$ cat src/rtl/restoring_divider.sv
// Restoring divider: unsigned WIDTH-bit division, one quotient bit per cycle.
//
// Ports:
//   CLK    rising-edge clock
//   RST    synchronous active-high reset
//   START  begin a division (accepted only when idle or finishing)
//   A, B   dividend / divisor, latched on an accepted START
//   Q, R   registered quotient / remainder of the last completed division
//   BUSY   high while iterating
//   DONE   one-cycle pulse when Q/R/DZ carry a new result
//   DZ     registered divide-by-zero flag for the current result
module restoring_divider #(
   parameter int unsigned WIDTH = 4
) (
   input  logic             CLK,
   input  logic             RST,
   input  logic             START,
   input  logic [WIDTH-1:0] A,
   input  logic [WIDTH-1:0] B,
   output logic [WIDTH-1:0] Q,
   output logic [WIDTH-1:0] R,
   output logic             BUSY,
   output logic             DONE,
   output logic             DZ
);

   typedef enum logic [1:0] {StIdle, StRun, StFin} state_e;

   localparam logic [WIDTH-1:0] LastCnt = WIDTH'(WIDTH - 1);

   state_e           state_q, state_d;
   logic [WIDTH-1:0] cnt_q, cnt_d;
   logic [WIDTH:0]   prem_q, prem_d;   // partial remainder, one guard bit
   logic [WIDTH-1:0] dvd_q, dvd_d;     // dividend, shifted out MSB-first
   logic [WIDTH-1:0] dvs_q, dvs_d;
   logic [WIDTH-1:0] quo_q, quo_d;     // quotient under construction
   logic [WIDTH-1:0] q_q, q_d;
   logic [WIDTH-1:0] r_q, r_d;
   logic             dz_q, dz_d;

   logic [WIDTH:0]   shifted;
   logic [WIDTH:0]   diff;

   always_comb begin
      state_d = state_q;
      cnt_d   = cnt_q;
      prem_d  = prem_q;
      dvd_d   = dvd_q;
      dvs_d   = dvs_q;
      quo_d   = quo_q;
      q_d     = q_q;
      r_d     = r_q;
      dz_d    = dz_q;

      // A kept partial remainder is always < divisor, so its top bit is zero
      // and dropping it on the shift loses nothing.
      shifted = {prem_q[WIDTH-1:0], dvd_q[WIDTH-1]};
      diff    = shifted - {1'b0, dvs_q};

      unique case (state_q)
         StRun: begin
            // Sign bit of the trial difference decides keep vs. restore.
            prem_d   = diff[WIDTH] ? shifted : diff;
            quo_d    = quo_q << 1;
            quo_d[0] = ~diff[WIDTH];
            dvd_d    = dvd_q << 1;
            cnt_d    = cnt_q + 1'b1;
            if (cnt_q == LastCnt) begin
               state_d = StFin;
               q_d     = quo_d;
               r_d     = prem_d[WIDTH-1:0];
               dz_d    = 1'b0;
            end
         end
         StIdle, StFin: begin
            if (START) begin
               dvd_d  = A;
               dvs_d  = B;
               prem_d = '0;
               cnt_d  = '0;
               quo_d  = '0;
               if (B != '0) begin
                  state_d = StRun;
               end else begin
                  state_d = StFin;
                  q_d     = '1;
                  r_d     = A;
                  dz_d    = 1'b1;
               end
            end else begin
               state_d = StIdle;
            end
         end
         default: state_d = StIdle;
      endcase
   end

   always_ff @(posedge CLK) begin
      if (RST) begin
         state_q <= StIdle;
         cnt_q   <= '0;
         prem_q  <= '0;
         dvd_q   <= '0;
         dvs_q   <= '0;
         quo_q   <= '0;
         q_q     <= '0;
         r_q     <= '0;
         dz_q    <= 1'b0;
      end else begin
         state_q <= state_d;
         cnt_q   <= cnt_d;
         prem_q  <= prem_d;
         dvd_q   <= dvd_d;
         dvs_q   <= dvs_d;
         quo_q   <= quo_d;
         q_q     <= q_d;
         r_q     <= r_d;
         dz_q    <= dz_d;
      end
   end

   assign Q    = q_q;
   assign R    = r_q;
   assign DZ   = dz_q;
   assign BUSY = (state_q == StRun);
   assign DONE = (state_q == StFin);

endmodule

$ cat config.mk
export PLATFORM = ihp-sg13g2
export DESIGN_NAME = restoring_divider
export DESIGN_NICKNAME = d
export VERILOG_FILES = /design/src/rtl/restoring_divider.sv
export SDC_FILE = /design/constraint.sdc
export NUM_CORES = 1
export LEC_CHECK = 0
export BUFFER_PORTS_ARGS = -buffer_cell sg13g2_buf_2
export CORE_ASPECT_RATIO = 0.8
export CORE_MARGIN = 35
export CORE_UTILIZATION = 45
export DETAILED_ROUTE_END_ITERATION = 10
export GPL_ROUTABILITY_DRIVEN = 0
export GPL_TIMING_DRIVEN = 0
export PLACE_DENSITY = 0.66
export REMOVE_ABC_BUFFERS = 1
export SYNTH_ARGS = -nofsm -noshare
export SYNTH_HDL_FRONTEND = slang
export SYNTH_SLANG_ARGS = --single-unit
$ cat constraint.sdc
create_clock -name CLK -period 1.7 [get_ports CLK]
set_input_delay 0.17 -clock CLK [delete_from_list [all_inputs] [get_ports CLK]]
set_output_delay 0.17 -clock CLK [all_outputs]
set_load 0.03 [all_outputs]
# [Word-level counts from Yosys, hierarchy flattened]
# Index checks and enable logic that the tools add are counted.
# Widths: inputs -> output; s select.
[op_classes] n_reduce_logical=7 addsub=2 eq_ne=6 mux=24 bitwise_logic=1
[op_table] cell="$mux 4" count=10
[op_table] cell="$pmux 4 s2" count=5
[op_table] cell="$mux 2" count=3
[op_table] cell="$pmux 3 s2" count=1
[op_table] cell="$sub 5x4->5" count=1
[op_table] cell="$add 4x1->4 const B" count=1
[op_table] cell="$eq 4x2->1 const B" count=1
[op_table] cell="$ne 2x2->1 const B" count=2
[op_table] cell="$pmux 2 s2" count=1
[op_table] cell="$reduce_and 2->1" count=2
[op_table] cell="$reduce_and 4->1" count=1
[op_table] cell="$reduce_bool 4->1" count=1
[op_table] cell="$mux 1" count=3
[op_table] cell="$eq 2x1->1 const B" count=1
[op_table] cell="$eq 2x2->1 const B" count=1
[op_table] cell="$logic_not 2->1" count=1
[op_table] cell="$ne 2x1->1 const B" count=1
[op_table] cell="$pmux 1 s2" count=1
[op_table] cell="$reduce_bool 2->1" count=1
[op_table] cell="$reduce_or 2->1" count=1
[op_table] cell="$not 1->1" count=1
[word_totals] word_cells=49 output_inout_bits=11 register_bits=30 input_bits=11

# [Depth between registers and ports, before layout]
# Gate-level depths: netlist (run 1).
[logic_depth] ltp_word=4 mapped_depth=8

# [Worst setup path before layout (run 1)]
# OpenSTA, ideal clock, no wires.
[synth_path] path_type="register -> register" startpoint="register dvs_q[0]" endpoint="register r_q[0], in the netlist R[0]" period_less_slack_ps=1359 setup_slack_ps=341 t_arrival_ps=1224 setup_ps=134 path_stages_with_launch=8 required_ps=1566 path_buffers=0 path_cell_list="dfrbpq_1 -> nor2b_2 -> a221oi_1 -> o21ai_1 -> nand2_2 -> xor2_1 -> mux2_1 -> nor4_2"
[synth_between] elab_chain_cells=4
[synth_rtl] item="from (decl)" line="35" source="logic [WIDTH-1:0] dvs_q, dvs_d;"
[synth_rtl] item="from (signal assigned)" line="114" source="dvs_q <= dvs_d;"
[synth_rtl] item="$sub 5x4->5" line="58" source="diff = shifted - {1'b0, dvs_q};"
[synth_rtl] item="$mux 4" line="63" source="prem_d = diff[WIDTH] ? shifted : diff;"
[synth_rtl] item="$mux 4" line="68" source="if (cnt_q == LastCnt) begin"
[synth_rtl] item="$pmux 4 s2" line="60" source="unique case (state_q)"
[synth_rtl] item="to (signal assigned)" line="117" source="r_q <= r_d;"
[synth_rtl] item="to (decl)" line="38" source="logic [WIDTH-1:0] r_q, r_d;"
# No other way between the ends. The select of a mux whose other input is x is not followed.
# A chain may end at the register's enable or synchronous reset.

# [Worst setup path after layout (run 1)]
[layout_path] startpoint="register dvs_q[0]" endpoint="register prem_q[1]"
[layout_between] elab_chain_cells=3
[layout_rtl] item="$sub 5x4->5" line="58"
[layout_rtl] item="$mux 4" line="63"
[layout_rtl] item="$pmux 4 s2" line="60"
[layout_rtl] item="to (signal assigned)" line="112" source="prem_q <= prem_d;"
[layout_rtl] item="to (decl)" line="33" source="logic [WIDTH:0] prem_q, prem_d;"
# No other way between the ends.

==> results of run 1 <==
==> flip-flops by register name, indices dropped and copies added (netlist names) <==
register / count
DZ: 1
Q: 4
R: 4
cnt_q: 4
dvd_q: 4
dvs_q: 4
prem_q: 4
quo_q: 3
state_q: 2
==> logic make-up (layout without fill, tap and decap cells) <==
group,count (synthesis),after routing
AND/OR/NAND/NOR,80,80
AO/OA/AOI/OAI,42,42
flip-flops,30,30
buffers and inverters,22,61
XOR/XNOR,7,7
other,1,30
multiplexers,1,1
==> layout make-up <==
type / count / area [um2] / area share [%]
Clock buffer: 9 / 130.6 / 3.770
Clock inverter: 2 / 10.89 / 0.3141
Inverter: 14 / 76.20 / 2.199
Multi-Input combinational cell: 130 / 1245 / 35.92
Sequential cell: 30 / 1470 / 42.41
Tie cell: 30 / 217.7 / 6.283
Timing Repair Buffer: 36 / 315.7 / 9.110
==> metrics by stage <==
stage / power [uW] / setup TNS, ns / util (%) / cells
after floorplan: 1115 / 0 / - / 204
after global placement: 1156 / 0 / 52.94 / 225
after detailed placement: 1172 / 0 / 54.38 / 237
after CTS: 1536 / 0 / 56.73 / 248
after global routing: 1604 / -0.02330 / 57.36 / 251
final: 1541 / 0 / 57.36 / 251
==> cells in the final DEF, fill, tap and decap left out, drive strengths merged <==
cell,instances
o21ai,14
nor4,4
buf,45
and3,2
tiehi,30
xor2,3
nand2b,3
or3,1
nor2,22
nor2b,7
nor3,8
nand4,4
dfrbpq,30
nand3,2
and2,2
inv,16
nand2,21
a21oi,17
a221oi,6
mux2,1
xnor2,4
or2,3
or4,1
a21o,1
a22oi,4
==> power groups by stage <==
stage / logic [uW] / clock network, uW / registers (uW)
3_5_place_dp: 149 / 0 / 1020
5_1_grt: 183 / 406 / 1010
3_3_place_gp: 131 / 0 / 1030
6_report: 166 / 363 / 1010
4_1_cts: 149 / 375 / 1010
2_1_floorplan: 91.2 / 0 / 1020
==> per-layer routing <==
metal,track usage [%],vias up,routed length (um)
Metal5,0.04602,-,20
Metal4,0.03946,2,181
Metal2,9.412,625,3246
Metal3,5.487,34,2397
Metal1,-,761,-
==> critical path, stage by stage (launching register included) <==
cell and delay, ns:
dfrbpq_1 0.22, nor2b_2 0.17, a221oi_1 0.14, o21ai_1 0.19
nand2_2 0.12, xor2_1 0.14, buf_8 0.11, a221oi_1 0.23
a21oi_1 0.11
==> path summary, 6_finish.rpt <==
| check | slack, ns | cells after the start | end | from |
|---|---|---|---|---|
| worst max register to register | 0.12 | 8 | prem_q[1] | dvs_q[0] |
| worst min register to register | 0.29 | 2 | Q[3] | Q[3] |
| worst min-delay path | 0.09 | 2 | dvs_q[2] | RST |
| worst max-delay path | 0.12 | 8 | prem_q[1] | dvs_q[0] |
==> flow_metrics.env, run 1 <==
export IMPL_outcome="complete, no violations"
export IMPL_cts_setup_buffers=0
export IMPL_netSwitchingFraction_pct=18.63
export IMPL_cts_max_level=3
export IMPL_worst_slack_ns=0.1150
export IMPL_synth_largest_area_cell="dfrbpq_1"
export IMPL_clock_root_buffer="buf_4"
export IMPL_cap_violations=0
export IMPL_areaGrowthSynthToFinish_pct=21.04
export IMPL_synth_top_area_share_pct=51.33
export IMPL_drv_slew=0
export IMPL_synth_simple_area_share_pct=24.46
export IMPL_avgSynthCellArea_um2=15.65
export IMPL_arrival_ns=1.67
export IMPL_cts_buffers=9
export IMPL_switchingPower_uw=287.0
export IMPL_powerDensity_nw_per_um2=444.7
export IMPL_slew_headroom_pct=89.59
export IMPL_worst_setup_path_start_kind="flop"
export IMPL_required_ns=1.79
export IMPL_core_um2=6042
export IMPL_grtUsageTotal_pct=3.628
export IMPL_start_util_pct=47.39
export IMPL_clock_latency_ns=0.22
export IMPL_place_ws_ns=0.05058
export IMPL_yosysUniqueCellTypes=30
export IMPL_synthMuxAreaShare_pct=0.6337
export IMPL_dieArea_um2=22500
export IMPL_fmax_mhz=630.9
export IMPL_period_share_pct=93.23
export IMPL_synthCells=183
export IMPL_cts_tree="built"
export IMPL_grt_start_max_net_pins=9
export IMPL_clock_sinks=30
export IMPL_clock_skew_final_ns=0.008123
export IMPL_p_int_uw=1254
export IMPL_hold_buffers=0
export IMPL_ctsLongestPathBuffers=2
export IMPL_antenna_found_initial=0
export IMPL_fin_hold_ws_ns=0.09433
export IMPL_viasPerCell=5.665
export IMPL_finalHoldViolCount=0
export IMPL_routedWlPerCell_um=23.29
export IMPL_initialDrtViolationCount=68
export IMPL_ys_seq_area_share_pct=51.33
export IMPL_path_class="flop to flop"
export IMPL_final_setup_viol_count=0
export IMPL_power_frac_comb_pct=10.7
export IMPL_drc=0
export IMPL_n_fill_cell=345
export IMPL_drt_total_wl_mm=5.845
export IMPL_dp_hpwl_mm=4.652
export IMPL_fin_nets=262
export IMPL_worstMarginPinSlew_ns=0.2611
export IMPL_critical_path_peak_fanout=7
export IMPL_syn_cell_area_um2=2863
export IMPL_chipWidth_um=159.2
export IMPL_synthTopCellsByArea="dfrbpq_1 (51%), nor2_1 (5.6%), a21oi_1 (5.4%)"
export IMPL_die_h_um=141.3
export IMPL_yosysMostFrequentCell="dfrbpq_1"
export IMPL_pwr_share_seq_pct=65.7
export IMPL_gr_total_overflow=0
export IMPL_synth_compound_area_share_pct=14.82
export IMPL_synth_xor_area_share_pct=3.549
export IMPL_fin_crit_ns=1.585
export IMPL_ys_ff_latch=30
export IMPL_drt_pass1_iter_count=4
export IMPL_fanout_violations=0
export IMPL_num_rows=18
export IMPL_cts_resized=0
export IMPL_drive_gt1_share_pct=14.34
export IMPL_finalInstanceArea_um2=3466
export IMPL_ys_flop_type="dfrbpq_1"
export IMPL_place_area_um2=3286
export IMPL_vias=1422
export IMPL_grt_first_pass_wirelength_mm=9.115
export IMPL_path_clk_slew_ns=0.04
export IMPL_grt_pass1_vias=1409
export IMPL_synth_warnings=1
export IMPL_io_pins=22
export IMPL_synth_comb_area_leader="simple AND/OR/NAND/NOR gates"
export IMPL_critPathCaptureType="flop"
export IMPL_p_clk_share_pct=23.6
export IMPL_hold_class="input port to flop"
export IMPL_diodes=0
export IMPL_max_vdd_ir_drop_uv=2783
export IMPL_portBuffers=21
export IMPL_antenna_left=0
export IMPL_synthTopCellsByCount="dfrbpq_1 (30), nor2_1 (22), nand2_1 (20)"
export IMPL_p_leak_uw=0.1730
export IMPL_tap_cell_count=0
No activity file was read; power rests on OpenSTA's default activity.
==> inputs of run 2 (changes only) <==
clock period = 1.62 ns   (was 1.7 ns; I/O delays follow)
==> run 2 against run 1 <==
- non-clock buffer count grew 6
- total power increased by 5.4%
- sequential share of layout area decreased by 0.23 points
- wire length increased by 0.79%
- count of clock-buffer cells in the layout did not move
- sequential cell count unchanged
- critical path type is now flop to primary output
- critical path depth decreased by 2
- critical endpoint is now BUSY
- register-to-register slack is essentially flat
- design area is 1.0% higher
- sequential power is 5% higher
- die area unchanged
==> flow_metrics.env, run 2 (synthesis gave the netlist of run 1 again) <==
export IMPL_outcome="complete, no violations"
export IMPL_fin_hold_ws_ns=0.08771
export IMPL_ctsLongestPathBuffers=2
export IMPL_fin_crit_ns=1.509
export IMPL_path_clk_slew_ns=0.04
export IMPL_initialDrtViolationCount=73
export IMPL_antenna_left=0
export IMPL_drive_gt1_share_pct=15.56
export IMPL_critical_path_peak_fanout=8
export IMPL_dr_wl_metal4_um=79
export IMPL_start_util_pct=47.39
export IMPL_dp_cells=237
export IMPL_fin_nets=268
export IMPL_drv_slew=0
export IMPL_vias=1451
export IMPL_die_h_um=141.3
export IMPL_fanout_violations=0
export IMPL_core_um2=6042
export IMPL_n_fill_cell=337
export IMPL_powerDensity_nw_per_um2=463.6
export IMPL_grtUsageTotal_pct=3.646
export IMPL_p_leak_uw=0.1723
export IMPL_clock_latency_ns=0.22
export IMPL_final_setup_viol_count=0
export IMPL_pwr_share_seq_pct=65.6
export IMPL_hold_class="input port to flop"
export IMPL_diodes=0
export IMPL_gr_total_overflow=0
export IMPL_grt_start_max_net_pins=9
export IMPL_worstMarginPinSlew_ns=0.2548
export IMPL_worst_setup_path_start_kind="flop"
export IMPL_finalHoldViolCount=0
export IMPL_place_ws_ns=-0.02942
export IMPL_dp_hpwl_mm=4.652
export IMPL_power_frac_comb_pct=10.9
export IMPL_grt_pass1_vias=1428
export IMPL_fmax_mhz=662.8
export IMPL_multi_input_area_um2=1245
export IMPL_cap_violations=0
export IMPL_clock_skew_final_ns=0.008480
export IMPL_clock_root_buffer="buf_4"
export IMPL_portBuffers=21
export IMPL_finalSetupTns_ns=0
export IMPL_drt_pass1_iter_count=4
export IMPL_path_class="flop to primary output"
export IMPL_critPathCaptureType="primary output"
export IMPL_slew_headroom_pct=89.84
export IMPL_metal2_length_mm=3.375
export IMPL_viasPerCell=5.646
export IMPL_areaGrowthSynthToFinish_pct=22.31
export IMPL_cts_buffers=9
export IMPL_io_pins=22
export IMPL_num_rows=18
export IMPL_period_share_pct=93.13
export IMPL_grt_first_pass_wirelength_mm=9.165
export IMPL_dieArea_um2=22500
export IMPL_p_total_uw=1623
export IMPL_cts_tree="built"
export IMPL_p_clk_share_pct=23.5
export IMPL_antenna_found_initial=0
export IMPL_max_vdd_ir_drop_uv=2922
export IMPL_register_area_um2=1477
export IMPL_p_int_uw=1319
export IMPL_clock_sinks=30
export IMPL_routedWlPerCell_um=22.92
export IMPL_drt_total_wl_mm=5.891
export IMPL_dr_wl_metal3_mm=2.416
export IMPL_tap_cell_count=0
export IMPL_worst_slack_ns=0.1114
export IMPL_cts_max_level=3
export IMPL_fin_cells=257
export IMPL_final_common_cell="tiehi"
export IMPL_required_ns=1.46
export IMPL_switchingPower_uw=304.8
export IMPL_netSwitchingFraction_pct=18.77
export IMPL_arrival_ns=1.35
export IMPL_drc=0
export IMPL_final_cell_mix="tiehi (30), dfrbpq_1 (26), nor2_1 (22), buf_2 (22)"
export IMPL_chipWidth_um=159.2
-- run 2: changes by cell type in the layout (fill, tap and decap cells not counted) --
cell,before,now
buf_2,21,22
buf_1,14,20
dfrbpq_2,0,4
dfrbpq_1,30,26
buf_8,1,0
-- run 2: power by group through the flow --
stage               logic (uW)  registers (uW)  clock network [uW]
floorplan                 95.7            1070                   0
global placement           138            1080                   0
detailed placement         156            1070                   0
CTS                        163            1060                 393
global route               195            1070                 426
finish                     177            1060                 382
-- run 2: worst paths after layout --
path	slack, ns	to	cells past startpoint	startpoint
worst max-delay path	0.11	BUSY	6	state_q[0]
worst min-delay path	0.09	dvs_q[2]	2	RST
worst max register to register	0.13	quo_q[0]	9	dvs_q[1]
worst min register to register	0.29	Q[3]	2	Q[3]
-- run 2: final cells by class --
type	count	share of cell area [%]
flip-flops and latches	30	42.18
multi-input cells	130	35.54
repair buffers	42	9.845
tie cells	30	6.218
clock buffers	9	3.731
inverters	14	2.176
clock inverters	2	0.3109
-- run 2: critical path, stage by stage (launching register included) --
cell,delay [ns]
dfrbpq_1,0.18
buf_1,0.18
nand2b_1,0.17
buf_1,0.18
inv_1,0.07
buf_1,0.18
buf_2,0.17
-- run 2: repair_timing --
item / in CTS / in global routing
hold buffers: 0 / 0
pin swaps: 0 / 3
setup buffers: 3 / 6
cloned: 0 / 0
resized for setup: 0 / 4
setup endpoints to repair: 3 / 7
-- run 2: layer usage --
metal   share of wire, %  track usage, %
Metal5              0.32         0.04602
Metal2                57           9.432
Metal3                41           5.533
Metal4               1.3         0.03946
-- run 2: metrics by stage --
stage | util [%] | area [um2]
5_1_grt | 57.96 | 3502
6_report | 57.96 | 3502
2_1_floorplan | - | 3008
3_3_place_gp | 52.94 | 3199
4_1_cts | 57.12 | 3451
3_5_place_dp | 54.38 | 3286
==> inputs of run 3 (changes only) <==
CORE_UTILIZATION = 55   (was 45)
PLACE_DENSITY = 0.78   (was 0.66)
==> run 3 against run 2 <==
- total power is 0.66% lower
- via count fell by 0.90%
- combinational power is 4% lower
- cell count decreased by 0.78%
- utilization is 14 points higher
- first-iteration DRC count rose by 26%
- non-clock buffer count is 2 lower
- sequential cell count unchanged
- design area decreased by 0.62%
- worst hold slack got worse by 0.0083 ns
- global-route usage up 0.26 points
- critical path type is now flop to flop
- highest routed layer is now Metal4
==> flow_metrics.env, run 3 (synthesis gave the netlist of run 1 again) <==
export IMPL_p_total_uw=1613
export IMPL_num_rows=16
export IMPL_cap_violations=0
export IMPL_dieArea_um2=20270
export IMPL_gr_total_overflow=0
export IMPL_path_cells="nand2b_1 > a221oi_1 > o21ai_1 > nand2_2 > xor2_1 > mux2_1 > nor4_2"
export IMPL_path_class="flop to flop"
export IMPL_dr_wl_metal4_um=94
export IMPL_fin_crit_ns=1.535
export IMPL_fin_nets=266
export IMPL_vias=1438
export IMPL_clock_sinks=30
export IMPL_fin_cells=255
export IMPL_critical_path_peak_fanout=6
export IMPL_antenna_left=0
export IMPL_slew_headroom_pct=88.94
export IMPL_cts_max_level=3
export IMPL_path_clk_slew_ns=0.04
export IMPL_io_pins=22
export IMPL_crit_path_top_delay_cell="xor2_1"
export IMPL_grt_start_max_net_pins=9
export IMPL_fanout_violations=0
export IMPL_drive_gt1_share_pct=14.12
export IMPL_portBuffers=21
export IMPL_final_setup_viol_count=0
export IMPL_tap_cell_count=0
export IMPL_dp_hpwl_mm=4.558
export IMPL_dr_wl_metal3_mm=2.407
export IMPL_worst_path_largest_cell_delay_ns=0.27
export IMPL_drv_slew=0
export IMPL_finalHoldViolCount=0
export IMPL_drt_pass1_iter_count=4
export IMPL_arrival_ns=1.62
export IMPL_max_vdd_ir_drop_uv=2179
export IMPL_grtUsageTotal_pct=3.901
export IMPL_routedWlPerCell_um=22.91
export IMPL_die_h_um=134.5
export IMPL_finalInstanceArea_um2=3480
export IMPL_dp_cells=237
export IMPL_clock_skew_final_ns=0.006997
export IMPL_p_leak_uw=0.09860
export IMPL_outcome="complete, no violations"
export IMPL_grt_first_pass_wirelength_mm=8.647
export IMPL_worstMarginPinSlew_ns=0.2774
export IMPL_antenna_found_initial=0
export IMPL_start_util_pct=59.06
export IMPL_period_share_pct=94.74
export IMPL_worst_setup_path_start_kind="flop"
export IMPL_utilization_pct=71.78
export IMPL_diodes=0
export IMPL_hold_buffers=0
export IMPL_hold_class="input port to flop"
export IMPL_powerDensity_nw_per_um2=463.4
export IMPL_n_fill_cell=241
export IMPL_initialDrtViolationCount=92
export IMPL_register_area_um2=1470
export IMPL_ctsLongestPathBuffers=2
export IMPL_required_ns=1.71
export IMPL_final_cell_mix="dfrbpq_1 (30), tiehi (30), nor2_1 (22), buf_2 (22), nand2_1 (20)"
export IMPL_clock_latency_ns=0.22
export IMPL_cts_tree="built"
export IMPL_areaGrowthSynthToFinish_pct=21.55
export IMPL_clock_root_buffer="buf_4"
export IMPL_core_um2=4848
export IMPL_fin_hold_ws_ns=0.07940
export IMPL_place_area_um2=3286
export IMPL_critPathCaptureType="flop"
export IMPL_viasPerCell=5.639
export IMPL_drc=0
export IMPL_multi_input_area_um2=1245
export IMPL_cts_buffers=9
export IMPL_metal2_length_mm=3.341
export IMPL_chipWidth_um=150.7
export IMPL_fmax_mhz=651.6
export IMPL_grt_pass1_vias=1368
export IMPL_drt_total_wl_mm=5.843
-- run 3: cell types whose count changed in the layout (fill, tap and decap cells not counted) --
cell | previous run | this run
dfrbpq_2 | 4 | 0
dfrbpq_1 | 26 | 30
buf_1 | 20 | 18
-- run 3: per-stage QoR --
step	setup WS [ns]	setup TNS (ns)
global placement	0.04427	0
CTS	0.02459	0
floorplan	0.2610	0
global route	-0.02337	-0.06314
detailed placement	0.03987	0
finish	0.08525	0
-- run 3: layer usage --
layer	global-route usage, %	vias up	part of all wire [%]
Metal5	0	-	0
Metal4	0	0	1.6
Metal3	5.840	30	41
Metal2	10.22	646	57
Metal1	-	762	-
-- run 3: timing repair --
| item | in CTS | in global routing |
|---|---|---|
| resized for setup | 0 | 0 |
| setup buffers | 0 | 7 |
| hold endpoints to repair | 0 | 0 |
| endpoints found under the setup margin | 0 | 6 |
-- run 3: critical path, delay by kind of cell, from the launching register on --
family	cells	cell delay (ns)
xor gates and xnor gates	1	0.27
and+or+nand+nor	3	0.29
DFF	1	0.24
muxes	1	0.23
AOI/OAI and AO/OA	2	0.37
-- run 3: final timing paths --
| kind | start | endpoint | slack [ns] | depth (start not counted) |
|---|---|---|---|---|
| worst max-delay path | prem_q[0] | R[0] | 0.09 | 7 |
| worst min register to register | Q[3] | Q[3] | 0.29 | 2 |
| worst max register to register | prem_q[0] | R[0] | 0.09 | 7 |
| worst min-delay path | RST | dvs_q[2] | 0.08 | 2 |
-- run 3: where the power goes --
| group | switching (uW) | internal, uW |
|---|---|---|
| registers | 18.5 | 1040 |
| clock network | 175 | 206 |
| logic | 109 | 61.2 |
| total | 302 | 1310 |
-- run 3: final cells by class --
| class | count | share of cell area (%) |
|---|---|---|
| multi-input combinational | 130 | 35.77 |
| clock inverter | 2 | 0.3128 |
| tie | 30 | 6.257 |
| sequential | 30 | 42.23 |
| clock buffer | 9 | 3.754 |
| timing repair buffer | 40 | 9.489 |
| inverter | 14 | 2.190 |
